<file path="config.mk">
export PLATFORM = ihp-sg13g2
export DESIGN_NAME = ex_mem_stage
export DESIGN_NICKNAME = d
export VERILOG_FILES = /design/src/rtl/ex_mem_stage.sv
export SDC_FILE = /design/constraint.sdc
export NUM_CORES = 1
export LEC_CHECK = 0
export ABC_AREA = 1
export BUFFER_PORTS_ARGS = -buffer_cell sg13g2_buf_2
export CAP_MARGIN = 5
export CORE_MARGIN = 30
export CORE_UTILIZATION = 58
export DETAILED_ROUTE_END_ITERATION = 12
export PLACE_DENSITY = 0.91
export REMOVE_ABC_BUFFERS = 1
export SETUP_SLACK_MARGIN = 0.02
export SLEW_MARGIN = 20
export SYNTH_ARGS = -nofsm -noshare
export SYNTH_HDL_FRONTEND = slang
export SYNTH_SLANG_ARGS = --single-unit
</file>
<file path="constraint.sdc">
create_clock -name clk -period 2 [get_ports clk]
set_input_delay 0.3 -clock clk [delete_from_list [all_inputs] [get_ports clk]]
set_output_delay 0.3 -clock clk [all_outputs]
set_load 0.005 [all_outputs]
</file>
<file path="src/rtl/ex_mem_stage.sv">
// EX/MEM pipeline register: a 2-entry in-order skid buffer between EX and MEM with an optional
// overflow trap, which is compiled in only when EX_MEM_OVF_TRAP_EN is defined (default: trap logic removed).
module ex_mem_stage #(
    parameter int DATA_WIDTH = 32
) (
    input  logic                  clk,
    input  logic                  rst,
    input  logic                  in_valid,
    output logic                  in_ready,
    input  logic [DATA_WIDTH-1:0] alu_result,
    input  logic                  alu_overflow,
    input  logic                  ovf_check,
    input  logic [4:0]            rd,
    input  logic                  reg_write,
    input  logic                  mem_read,
    input  logic                  mem_write,
    input  logic [DATA_WIDTH-1:0] store_data,
    input  logic [DATA_WIDTH-1:0] pc,
    input  logic                  flush,
    output logic                  out_valid,
    input  logic                  out_ready,
    output logic [DATA_WIDTH-1:0] out_result,
    output logic [DATA_WIDTH-1:0] out_store_data,
    output logic [4:0]            out_rd,
    output logic                  out_reg_write,
    output logic                  out_mem_read,
    output logic                  out_mem_write,
    output logic                  exc_valid,
    output logic [DATA_WIDTH-1:0] epc,
    input  logic                  exc_ack
);
    // state | meaning
    // EMPTY | no beat held, out_valid = 0
    // ONE   | head holds the only beat
    // FULL  | head and tail both hold beats, in_ready = 0
    typedef enum logic [1:0] {EMPTY, ONE, FULL} state_t;

    typedef struct packed {
        logic [DATA_WIDTH-1:0] result;
        logic [DATA_WIDTH-1:0] store_data;
        logic [4:0]            rd;
        logic                  reg_write;
        logic                  mem_read;
        logic                  mem_write;
    } entry_t;

    state_t state;
    entry_t head, tail, incoming;
    logic   trap, accept, deliver;

    always_comb begin
`ifdef EX_MEM_OVF_TRAP_EN
        trap = ovf_check & alu_overflow;
`else
        trap = 1'b0;
`endif
        incoming.result     = alu_result;
        incoming.store_data = store_data;
        incoming.rd         = rd;
        // A trapping beat must not retire any architectural side effect
        incoming.reg_write  = reg_write & ~trap;
        incoming.mem_read   = mem_read  & ~trap;
        incoming.mem_write  = mem_write & ~trap;
    end

    assign accept  = in_valid & in_ready & ~flush;
    assign deliver = out_valid & out_ready;

    always_ff @(posedge clk) begin
        if (rst) begin
            state     <= EMPTY;
            head      <= '0;
            tail      <= '0;
            in_ready  <= 1'b1;
            out_valid <= 1'b0;
        end else if (flush) begin
            state          <= EMPTY;
            head.reg_write <= 1'b0;
            head.mem_read  <= 1'b0;
            head.mem_write <= 1'b0;
            in_ready       <= 1'b1;
            out_valid      <= 1'b0;
        end else begin
            case (state)
                EMPTY: begin
                    if (accept) begin
                        head      <= incoming;
                        state     <= ONE;
                        out_valid <= 1'b1;
                    end
                end
                ONE: begin
                    case ({accept, deliver})
                        2'b11: head <= incoming;
                        2'b10: begin
                            tail     <= incoming;
                            state    <= FULL;
                            in_ready <= 1'b0;
                        end
                        2'b01: begin
                            state          <= EMPTY;
                            out_valid      <= 1'b0;
                            head.reg_write <= 1'b0;
                            head.mem_read  <= 1'b0;
                            head.mem_write <= 1'b0;
                        end
                        default: ;
                    endcase
                end
                FULL: begin
                    if (deliver) begin
                        head     <= tail;
                        state    <= ONE;
                        in_ready <= 1'b1;
                    end
                end
                default: begin
                    state     <= EMPTY;
                    in_ready  <= 1'b1;
                    out_valid <= 1'b0;
                end
            endcase
        end
    end

    assign out_result     = head.result;
    assign out_store_data = head.store_data;
    assign out_rd         = head.rd;
    assign out_reg_write  = head.reg_write;
    assign out_mem_read   = head.mem_read;
    assign out_mem_write  = head.mem_write;

`ifdef EX_MEM_OVF_TRAP_EN
    // First trap wins; an ack coinciding with a new trap hands over to the new one
    always_ff @(posedge clk) begin
        if (rst) begin
            exc_valid <= 1'b0;
            epc       <= '0;
        end else if (accept && trap) begin
            exc_valid <= 1'b1;
            if (!exc_valid || exc_ack) epc <= pc;
        end else if (exc_ack) begin
            exc_valid <= 1'b0;
        end
    end
`else
    logic unused_trap_inputs;
    assign unused_trap_inputs = ovf_check ^ alu_overflow ^ exc_ack ^ (^pc);
    assign exc_valid = 1'b0;
    assign epc       = '0;
`endif

endmodule

</file>
==> Word-level counts from Yosys, hierarchy flattened <==
Index checks and enable logic that the tools add are counted.
{ "word_totals": {"register_bits": 148, "inputBits": 112, "output_inout_bits": 107, "wordCells": 57} }
{ "op_classes": {"n_eq_ne": 12, "mux": 15, "bitwise_logic": 6, "reduce_logical": 9} }
{ "ops": {"columns": ["op", "count"], "rows": [
  ["one-hot mux 72 bit (3 select lines)", 1],
  ["two-way mux 72 bit", 2],
  ["two-way mux 69 bit", 1],
  ["AND reduction 3 bit", 4],
  ["== test 2 bit (second input constant)", 3],
  ["inequality test 2 bit (second input constant)", 3],
  ["one-hot mux 1 bit (3 select lines)", 2],
  ["one-hot mux 2 bit (3 select lines)", 1],
  ["one-hot mux 3 bit (2 select lines)", 1],
  ["AND reduction 5 bit", 1],
  ["== test 2 x 1 -> 1 bit (second input constant)", 2],
  ["two-way mux 1 bit", 4],
  ["two-way mux 2 bit", 2],
  ["inequality test 2 x 1 -> 1 bit (second input constant)", 2],
  ["one-hot mux 2 bit (2 select lines)", 1],
  ["AND reduction 4 bit", 1],
  ["AND 1 bit", 3],
  ["inequality test 3 x 1 -> 1 bit (second input constant)", 1],
  ["inequality test 3 x 2 -> 1 bit (second input constant)", 1],
  ["NOT 1 bit", 3],
  ["nonzero test 3 bit", 1],
  ["logical NOT 2 bit", 1],
  ["OR reduction 2 bit", 1]
]} }

==> Depth between registers and ports, before layout <==
Gate-level depths: netlist (run 1).
{ "logic_depth": {"word_depth": 5, "ltp_mapped": 10, "ltp_nobuf": 8} }

==> Least setup slack after synthesis (run 1) <==
No wires, ideal clock.
{ "synth_path": {"path_type": "input to register", "from": "input port in_valid", "to": "register head (netlist bit out_result[31])", "setup_time_ns": 0.119, "t_arrival_ns": 0.955, "required_ns": 1.881, "path_slack_ns": 0.926, "path_stages": 9, "path_buffers": 2, "path_cell_list": "nand2_2 -> nor2_2 -> nand2_2 -> nand2_2 -> buf_8 -> buf_8 -> nand3_1 -> nand2_1 -> nor2_1"} }
{ "synth_via": {"elab_chain_len": 5, "word_cells_on_any_way": 6, "classes_between": "3 x eq/ne; 2 x bitwise; 1 x reduce/logical"} }
{ "synth_rtl": {"columns": ["item", "line", "rtl"], "rows": [
  ["start: declaration", "8", "input logic in_valid,"],
  ["AND 1 bit (*) (2 in series)", "66", "assign accept = in_valid & in_ready & ~flush;"],
  ["== test 2 bit", "93", "case ({accept, deliver})"],
  ["inequality test 2 bit (no source line)", null, null],
  ["AND reduction 5 bit (no source line) (*)", null, null],
  ["end signal: assignment", "87", "head <= incoming;"],
  ["end signal: assignment", "94", "2'b11: head <= incoming;"],
  ["end signal: assignment", "112", "head <= tail;"],
  ["end: declaration", "48", "entry_t head, tail, incoming;"]
]} }
Every way passes the cells marked *; elsewhere a longest branch is shown, timed or not.
A chain may end at the register's enable or synchronous reset.

==> Worst setup path in the final report (run 1) <==
{ "layout_path": {"from": "register state[0]", "to": "register head (netlist bit out_store_data[5])"} }
{ "layout_via": {"elab_chain_len": 3, "word_cells_on_any_way": 9, "classes_between": "5 x eq/ne; 1 x mux; 3 x reduce/logical"} }
{ "layout_rtl": {"columns": ["item", "line", "rtl"], "rows": [
  ["start: declaration", "47", "state_t state;"],
  ["start signal: assignment", "71", "state <= EMPTY;"],
  ["start signal: assignment", "77", "state <= EMPTY;"],
  ["start signal: assignment", "88", "state <= ONE;"],
  ["== test 2 x 1 -> 1 bit, or another cell as far along", "84", "case (state)"],
  ["inequality test 2 bit (no source line) or nonzero test 3 bit (tied branches)", null, null],
  ["AND reduction 5 bit (no source line)", null, null]
]} }
Parallel ways exist; a longest one is shown, timed or not.

==> run metrics, run 1 <==
VDD IR max=7020 uV; crit path kind=flip-flop to flip-flop; synth unique cells=19; H-Tree Depth=5; die area=0.0463 mm^2; initial drt markers=541; crit path time final=1520 ps; via density per instance=5.41; diode count=0; largest net degree at the start of global routing=17; CORE AREA=0.0234 mm^2; netlist area before placement=0.0140 mm^2; TAP cells=0; most frequent cells in the layout=a21oi_1, buf_2, dfrbpq_1, tiehi, nor2_1; Syn Area/Cell=14.7 um^2; period utilization=0.761; area grow syn2layout=29.3%; pins over their fanout limit=1; GR Overflow Total=0; Seq/Total Area, Yosys=0.520; hold buffers post-CTS=0; I/O pin total=219; CP Max Fanout=8; hold path startpoint=reg_write; Cells after Synth=946; post-layout power=8.06 mW; Min-Delay Path Depth=3; Port Buffers=150; post-DP HPWL=24,000 um; vias in the first global route=7,187; share of cells above drive strength 1=0.162; Die Y=215 um; Die W=215 um; routed wire length=32,300 um; Simple-Gate Fraction of Synth Area=0.174; multiplexer share of the synthesized area=0; Synth area leader=dfrbpq_1; critical path capture point type=flip-flop; failing checks=max-fanout violations; Yosys top cell area share=0.520; Setup Fix Bufs, Post-CTS=0; Maximum Capacitance Violations=0; Power Density=447 mW/mm^2; R2R Setup Slk=480 ps; CP startpoint kind=flip-flop; number of synthesized register bits=148; routed len/inst=23.9 um; GRT Util Overall=0.0917; CP Data Arrival Time=1770 ps; CTS tree=done; combinational family with the most area after synthesis=compound AO/OA/AOI/OAI gates; Max-slew headroom=0.888; first-pass GRT wire length=48,400 um; num rows=40; xor/xnor cell area share of the yosys netlist=0; Worst Hold End=out_reg_write; # resized after CTS=0; number of hold violations in the final report=0; Setup Viol. Count Final=0; fmax=657 MHz; leak pwr=453 nW; first-pass detailed-route iteration total=5; FF-to-FF Start=state[0]; Starting Density=0.597; Ys Warns=1; status=complete, but fails checks; Slew Limit Fails=0; Clock Latency Late Sink=370 ps; CTS root buf=buf_8; Layout Skew=4.87 ps; CTS clk-pin slew, worst paths=30 ps; final hold slack=123 ps; worst reg-to-reg path cell count=11; vias after detailed routing=7,327; actual slew at the worst max-slew pin=280 ps; RR Endpoint=out_store_data[5]; commonest non-fill, non-tap cell in the layout=a21oi_1; antenna violations before repair=0; post-synthesis compound-gate area fraction=0.193; drt drc=0; WP data required=2250 ps; post-route antenna net violation count=0; routability cong.=0.546; top cells by area, synth=dfrbpq_1, a21oi_1, nor2_1; CTS Buf Count=49; CTS max path bufs=3; HP Class=input port to flip-flop; RSZ-0062 raised after global routing=false; CTS Sinks=148; Layout Nets=1,456
==> cell families after synthesis <==
family          after synthesis
compound gates              296
buf+inv                     190
flops                       148
other cells                   2
simple gates                310
==> report_power, final <==
group          switching [mW]  internal, mW
clock                    1.04          2.39
combinational           0.297         0.180
sequential             0.0275          4.13
==> through the flow <==
step	setup slack (ps)	std cells	instance area, um^2	util	TNS [ps]
floorplan	-1900	1015	14100	-	-241060
global placement	519	1293	16500	0.705	0
detailed placement	452	1293	16500	0.705	0
CTS	471	1354	18000	0.772	0
global route	316	1354	18000	0.772	0
finish	479	1354	18000	0.772	0
==> worst max path at each step <==
stage | from | endpoint | slack (ps) | depth (start not counted)
finish | state[0] | out_store_data[5] | 480 | 11
detailed placement | in_valid | tail[69] | 450 | 9
global placement | in_valid | tail[64] | 520 | 9
CTS | state[0] | out_store_data[3] | 470 | 11
floorplan | in_valid | tail[0] | -1900 | 5
global route | state[0] | out_store_data[24] | 320 | 10
==> sequential cells by signal, indices dropped and copies added (netlist names) <==
signal,cells
tail,72
out_result,32
out_store_data,32
out_rd,5
state,2
in_ready,1
out_mem_read,1
out_mem_write,1
out_reg_write,1
out_valid,1
==> layer usage <==
layer   up-vias  routed length, um  GRT usage
Metal5        -                 17          0
Metal3      252              13200      0.134
Metal4        6               1390    0.00191
Metal1     3824                  -          -
Metal2     3245              17700      0.243
==> area by class of cell <==
cell class	instances	area [um^2]
clock inverters	12	65.3
inverters	80	439
fillers	998	5330
repair buffers	278	2340
multi-input cells	606	5120
clock buffers	49	1500
tie cells	181	1310
flip-flops and latches	148	7250
==> cells in the mapped netlist, drive strengths merged <==
cell type / number
a21oi: 222
a22oi: 1
buf: 110
dfrbpq: 148
inv: 80
nand2: 86
nand3: 76
nand3b: 4
nor2: 144
o21ai: 73
tiehi: 1
tielo: 1
==> worst max-delay path, cell delays in order (launching register included) <==
cell and delay [ps]:
dfrbpq_1 190, inv_2 50, nand2_1 210, nand2_1 110, nand2_2 120, nand2_2 120, buf_8 120, buf_2 120
buf_2 140, nand3_1 100, nand2_1 70, nor2_1 40
No activity file was read; power rests on OpenSTA's default activity.
==> inputs of run 2 (changes only) <==
--- a/config.mk
+++ b/config.mk
@@ -9,9 +9,9 @@
 export BUFFER_PORTS_ARGS = -buffer_cell sg13g2_buf_2
 export CAP_MARGIN = 5
 export CORE_MARGIN = 30
-export CORE_UTILIZATION = 58
+export CORE_UTILIZATION = 49
 export DETAILED_ROUTE_END_ITERATION = 12
-export PLACE_DENSITY = 0.91
+export PLACE_DENSITY = 0.82
 export REMOVE_ABC_BUFFERS = 1
 export SETUP_SLACK_MARGIN = 0.02
 export SLEW_MARGIN = 20
==> constraint.sdc (replaced) <==
create_clock -name clk -period 1.2 [get_ports clk]
set_input_delay 0.18 -clock clk [delete_from_list [all_inputs] [get_ports clk]]
set_output_delay 0.18 -clock clk [all_outputs]
set_load 0.005 [all_outputs]
==> run metrics, run 2 (same netlist as run 1, synthesis figures left out) <==
Finished Cell Area=0.0190 mm^2; HP Class=input port to flip-flop; routed len/inst=21.9 um; WP data required=1440 ps; first-pass detailed-route iteration total=4; num rows=44; Slew Limit Fails=0; area grow syn2layout=36.1%; wl on Metal2=16,600 um; status=complete, but fails checks; die area=0.0523 mm^2; DR WL Metal3=12,800 um; Die W=229 um; Clock Latency Late Sink=370 ps; Max-slew headroom=0.921; via density per instance=5.11; number of hold violations in the final report=0; Power Density=710 mW/mm^2; routed wire length=30,200 um; VDD IR max=22,600 uV; critical path capture point type=flip-flop; CP Data Arrival Time=1350 ps; Maximum Capacitance Violations=0; vias after detailed routing=7,044; GR Overflow Total=0; CP startpoint kind=flip-flop; CTS root buf=buf_8; commonest non-fill, non-tap cell in the layout=a21oi_1; first-pass GRT wire length=45,300 um; Starting Density=0.498; TAP cells=0; I/O pin total=219; CP Max Fanout=8; Setup Viol. Count Final=0; most frequent cells in the layout=a21oi_1, buf_2, tiehi; share of cells above drive strength 1=0.221; initial drt markers=333; routability cong.=0.526; crit path kind=flip-flop to flip-flop; GRT Util Overall=0.0752; CTS clk-pin slew, worst paths=20 ps; vias in the first global route=7,003; RSZ-0062 raised after global routing=false; CORE AREA=0.0280 mm^2; Layout Nets=1,480; CTS tree=done; diode count=0; Die Y=229 um; Reg with most FFs=tail; crit path time final=1110 ps; largest net degree at the start of global routing=17; Routed Metal4 length=777 um; post-DP HPWL=23,900 um; CTS Buf Count=49; CTS max path bufs=3; Placed Area=0.0172 mm^2; fmax=904 MHz; period utilization=0.922; antenna violations before repair=0; H-Tree Depth=5; max reg flops=72; post-layout power=13.5 mW; leak pwr=691 nW; drt drc=0; Port Buffers=150; CTS Sinks=148; pins over their fanout limit=1; failing checks=max-fanout violations; actual slew at the worst max-slew pin=197 ps; post-route antenna net violation count=0; Layout Skew=6.13 ps
==> run 2: cell count changes in the layout (fill, tap and decap cells not counted) <==
| cell | delta |
|---|---|
| a21oi_1 | -1 |
| a21oi_2 | +1 |
| buf_1 | -61 |
| buf_2 | +23 |
| buf_4 | +27 |
| buf_8 | +26 |
| dfrbpq_1 | -3 |
| dfrbpq_2 | +3 |
| dlygate4sd3_1 | +9 |
| inv_1 | -2 |
| inv_4 | +2 |
| nand2_1 | -3 |
| nand2_2 | +3 |
==> run 2: metal layers <==
| metal | global-route usage | up-vias | share of wire |
|---|---|---|---|
| Metal3 | 0.115 | 120 | 0.42 |
| Metal4 | 0.000842 | 0 | 0.026 |
| Metal1 | - | 3884 | - |
| Metal5 | 0 | - | 0 |
| Metal2 | 0.194 | 3040 | 0.55 |
==> run 2: what timing repair did <==
item / in CTS / in global routing
hold buffers: 6 / 3
endpoints found under the setup margin: 59 / 118
setup buffers: 0 / 2
hold endpoints to repair: 6 / 3
gates resized for setup: 3 / 24
pin swaps: 0 / 6
==> run 2: path summary, 6_finish.rpt <==
| path | from | end | slack, ps | cells past startpoint |
|---|---|---|---|---|
| max reg2reg | in_ready | tail[47] | 90 | 8 |
| min | rd[2] | tail[5] | 20 | 3 |
| min reg2reg | out_result[17] | out_result[17] | 280 | 2 |
| max | in_ready | tail[47] | 90 | 8 |
==> run 2: area by class of cell <==
type	instances	area [um^2]
fill	1404	9030
multi-input combinational	606	5140
inverter	80	450
clock buffer	49	1500
tie	181	1310
timing repair buffer	302	3260
sequential	148	7260
clock inverter	12	65.3
==> run 2: through the flow <==
| step | worst slack [ps] | utilization | hold slack [ps] | setup TNS, ps | std cells |
|---|---|---|---|---|---|
| global route | 15.7 | 0.678 | 0.103 | 0 | 1378 |
| finish | 93.3 | 0.678 | 21.6 | 0 | 1378 |
| global placement | 27.0 | 0.612 | 275 | 0 | 1306 |
| floorplan | -2610 | - | 271 | -352440 | 1015 |
| detailed placement | -40.2 | 0.612 | 278 | -215 | 1306 |
| CTS | 19.5 | 0.672 | 1.59 | 0 | 1373 |
==> run 2: power breakdown <==
part / internal (mW) / total (mW) / switching (mW)
registers: 6.88 / 6.93 / 0.0444
logic: 0.395 / 0.882 / 0.487
clock network: 3.98 / 5.68 / 1.71
total: 11.3 / 13.5 / 2.24
==> run 2: worst max-delay path, stage by stage, from the launching register on <==
cell and delay, ps:
dfrbpq_2 200, nand2_2 70, nor2_2 110, nand3_1 130, buf_8 130, buf_2 100
buf_2 100, o21ai_1 100, a21oi_1 50
==> inputs of run 3 (changes only) <==
--- a/config.mk
+++ b/config.mk
@@ -6,12 +6,13 @@
 export NUM_CORES = 1
 export LEC_CHECK = 0
 export ABC_AREA = 1
-export BUFFER_PORTS_ARGS = -buffer_cell sg13g2_buf_2
 export CAP_MARGIN = 5
 export CORE_MARGIN = 30
-export CORE_UTILIZATION = 49
+export CORE_UTILIZATION = 56
 export DETAILED_ROUTE_END_ITERATION = 12
-export PLACE_DENSITY = 0.82
+export DONT_BUFFER_PORTS = 1
+export PLACE_DENSITY = 0.81
+export RECOVER_POWER = 25
 export REMOVE_ABC_BUFFERS = 1
 export SETUP_SLACK_MARGIN = 0.02
 export SLEW_MARGIN = 20
==> run metrics, run 3 (same netlist as run 1, synthesis figures left out) <==
status=complete, but fails checks; failing checks=max-fanout violations, negative setup slack; Routed Metal4 length=3680 um; actual slew at the worst max-slew pin=196 ps; first-pass detailed-route iteration total=5; period utilization=1.03; DR WL Metal3=15,200 um; GRT Util Overall=0.0959; Starting Density=0.572; Layout Nets=1,423; R2R Setup Slk=-40 ps; Layout Skew=8.11 ps; vias after detailed routing=7,942; routability cong.=0.536; Critical Path Start=in_ready; CP cell instances=nand2_2 -> nor2_2 -> buf_2 -> nand2_2 -> nand2_2 -> buf_8 -> buf_16 -> buf_8 -> nand3_1 -> nand2_1 -> nor2_2; Max-slew headroom=0.922; post-route antenna net violation count=0; Die Y=218 um; Top Layer Used=Metal5; FF-to-FF Start=in_ready; post-DP HPWL=23,500 um; final setup margin=-35.8 ps; initial drt markers=809; leak pwr=515 nW; placed cell count=1,174; TAP cells=0; crit path time final=1240 ps; CP Data Arrival Time=1490 ps; highest-delay cell along the critical path=dfrbpq_2; H-Tree Depth=5; GR Overflow Total=0; CTS root buf=buf_8; vias in the first global route=7,195; first-pass GRT wire length=52,400 um; crit-path max cell delay=190 ps; CTS tree=done; Worst Setup EP=out_store_data[2]; CTS Sinks=148; Non-Filler Instances=1,321; die area=0.0475 mm^2; largest net degree at the start of global routing=17; Maximum Capacitance Violations=0; via density per instance=6.01; fmax=809 MHz; area grow syn2layout=38.8%; CTS clk-pin slew, worst paths=30 ps; Layout Utilization=0.793; CTS max path bufs=3; routed len/inst=28.9 um; critical path capture point type=flip-flop; CP startpoint kind=flip-flop; max reg flops=72; share of cells above drive strength 1=0.148; routed wire length=38,200 um; most frequent cells in the layout=a21oi_1, tiehi, dfrbpq_1; commonest non-fill, non-tap cell in the layout=a21oi_1; CORE AREA=0.0244 mm^2; number of hold violations in the final report=0; Power Density=707 mW/mm^2; Port Buffers=0; I/O pin total=219; drt drc=0; Reg with most FFs=tail; CTS Buf Count=49; antenna violations before repair=0; Clock Latency Late Sink=370 ps; Setup Viol. Count Final=1; num rows=41; diode count=0; worst reg-to-reg path cell count=11; VDD IR max=11,700 uV; Slew Limit Fails=0; Die W=218 um; wl on Metal2=19,300 um; CP Max Fanout=8; RSZ-0062 raised after global routing=true; pins over their fanout limit=1; HP Class=input port to flip-flop; RR Endpoint=out_store_data[2]; crit path kind=flip-flop to flip-flop; WP data required=1450 ps; most frequent CP cell=nand2_2
## run 3: changes by cell type in the layout (fill, tap and decap cells not counted), moves of 9 or more
| cell | change |
|---|---|
| dlygate4sd3_1 | +64 |
| nor2_2 | +15 |
| buf_1 | +17 |
| buf_4 | -15 |
| nor2_1 | -15 |
| buf_8 | +11 |
| buf_2 | -141 |
| a21oi_1 | -9 |
| a21oi_2 | +9 |
## run 3: metrics by stage
stage | power (mW) | hold slack (ps) | TNS (ps) | setup slack, ps | instance area [um^2]
global placement | 7.60 | 278 | 0 | 79.1 | 15700
detailed placement | 7.62 | 283 | -36.8 | -31.6 | 15700
global route | 14.0 | -10.9 | -664 | -94.9 | 19400
floorplan | 7.41 | 271 | -352440 | -2610 | 14100
CTS | 13.5 | -19.6 | -7.96 | -2.92 | 18500
finish | 13.7 | 22.2 | -35.8 | -35.8 | 19400
## run 3: cell type report
cell class,instances,area [um^2]
Multi-Input combinational cell,606,5270
Fill cell,789,5040
Inverter,80,445
Clock buffer,49,1500
Clock inverter,12,65.3
Timing Repair Buffer,245,3510
Sequential cell,148,7260
Tie cell,181,1310
## run 3: power by group
group	internal (mW)	switching, mW
clock network	3.98	1.78
registers	6.88	0.0802
logic	0.445	0.518
total	11.3	2.38
## run 3: what timing repair did
item,CTS,global route
setup buffers,0,13
cloned,0,0
resized for setup,8,120
pin swaps,1,22
endpoints found under the setup margin,20,136
hold buffers,73,0
endpoints found under the hold margin,78,0
## run 3: worst min-delay path by stage
stage,endpoint,slack [ps],start,cells after the start
6_report,tail[45],20,alu_result[5],2
2_1_floorplan,tail[0],270,tail[0],2
3_5_place_dp,tail[47],280,tail[47],2
5_1_grt,tail[45],-10,alu_result[5],2
3_3_place_gp,tail[62],280,tail[62],2
4_1_cts,tail[45],-20,alu_result[5],2
## run 3: worst max-delay path: cells and delay by family (launching register included)
kind | cells | cell delay [ps]
buffers and inverters | 4 | 360
flip-flops | 1 | 190
AND/OR/NAND/NOR | 7 | 570
## run 3: layer usage
metal	vias up	global-route usage
Metal1	3781	-
Metal2	3613	0.250
Metal3	542	0.140
Metal4	6	0.00592
Metal5	-	0
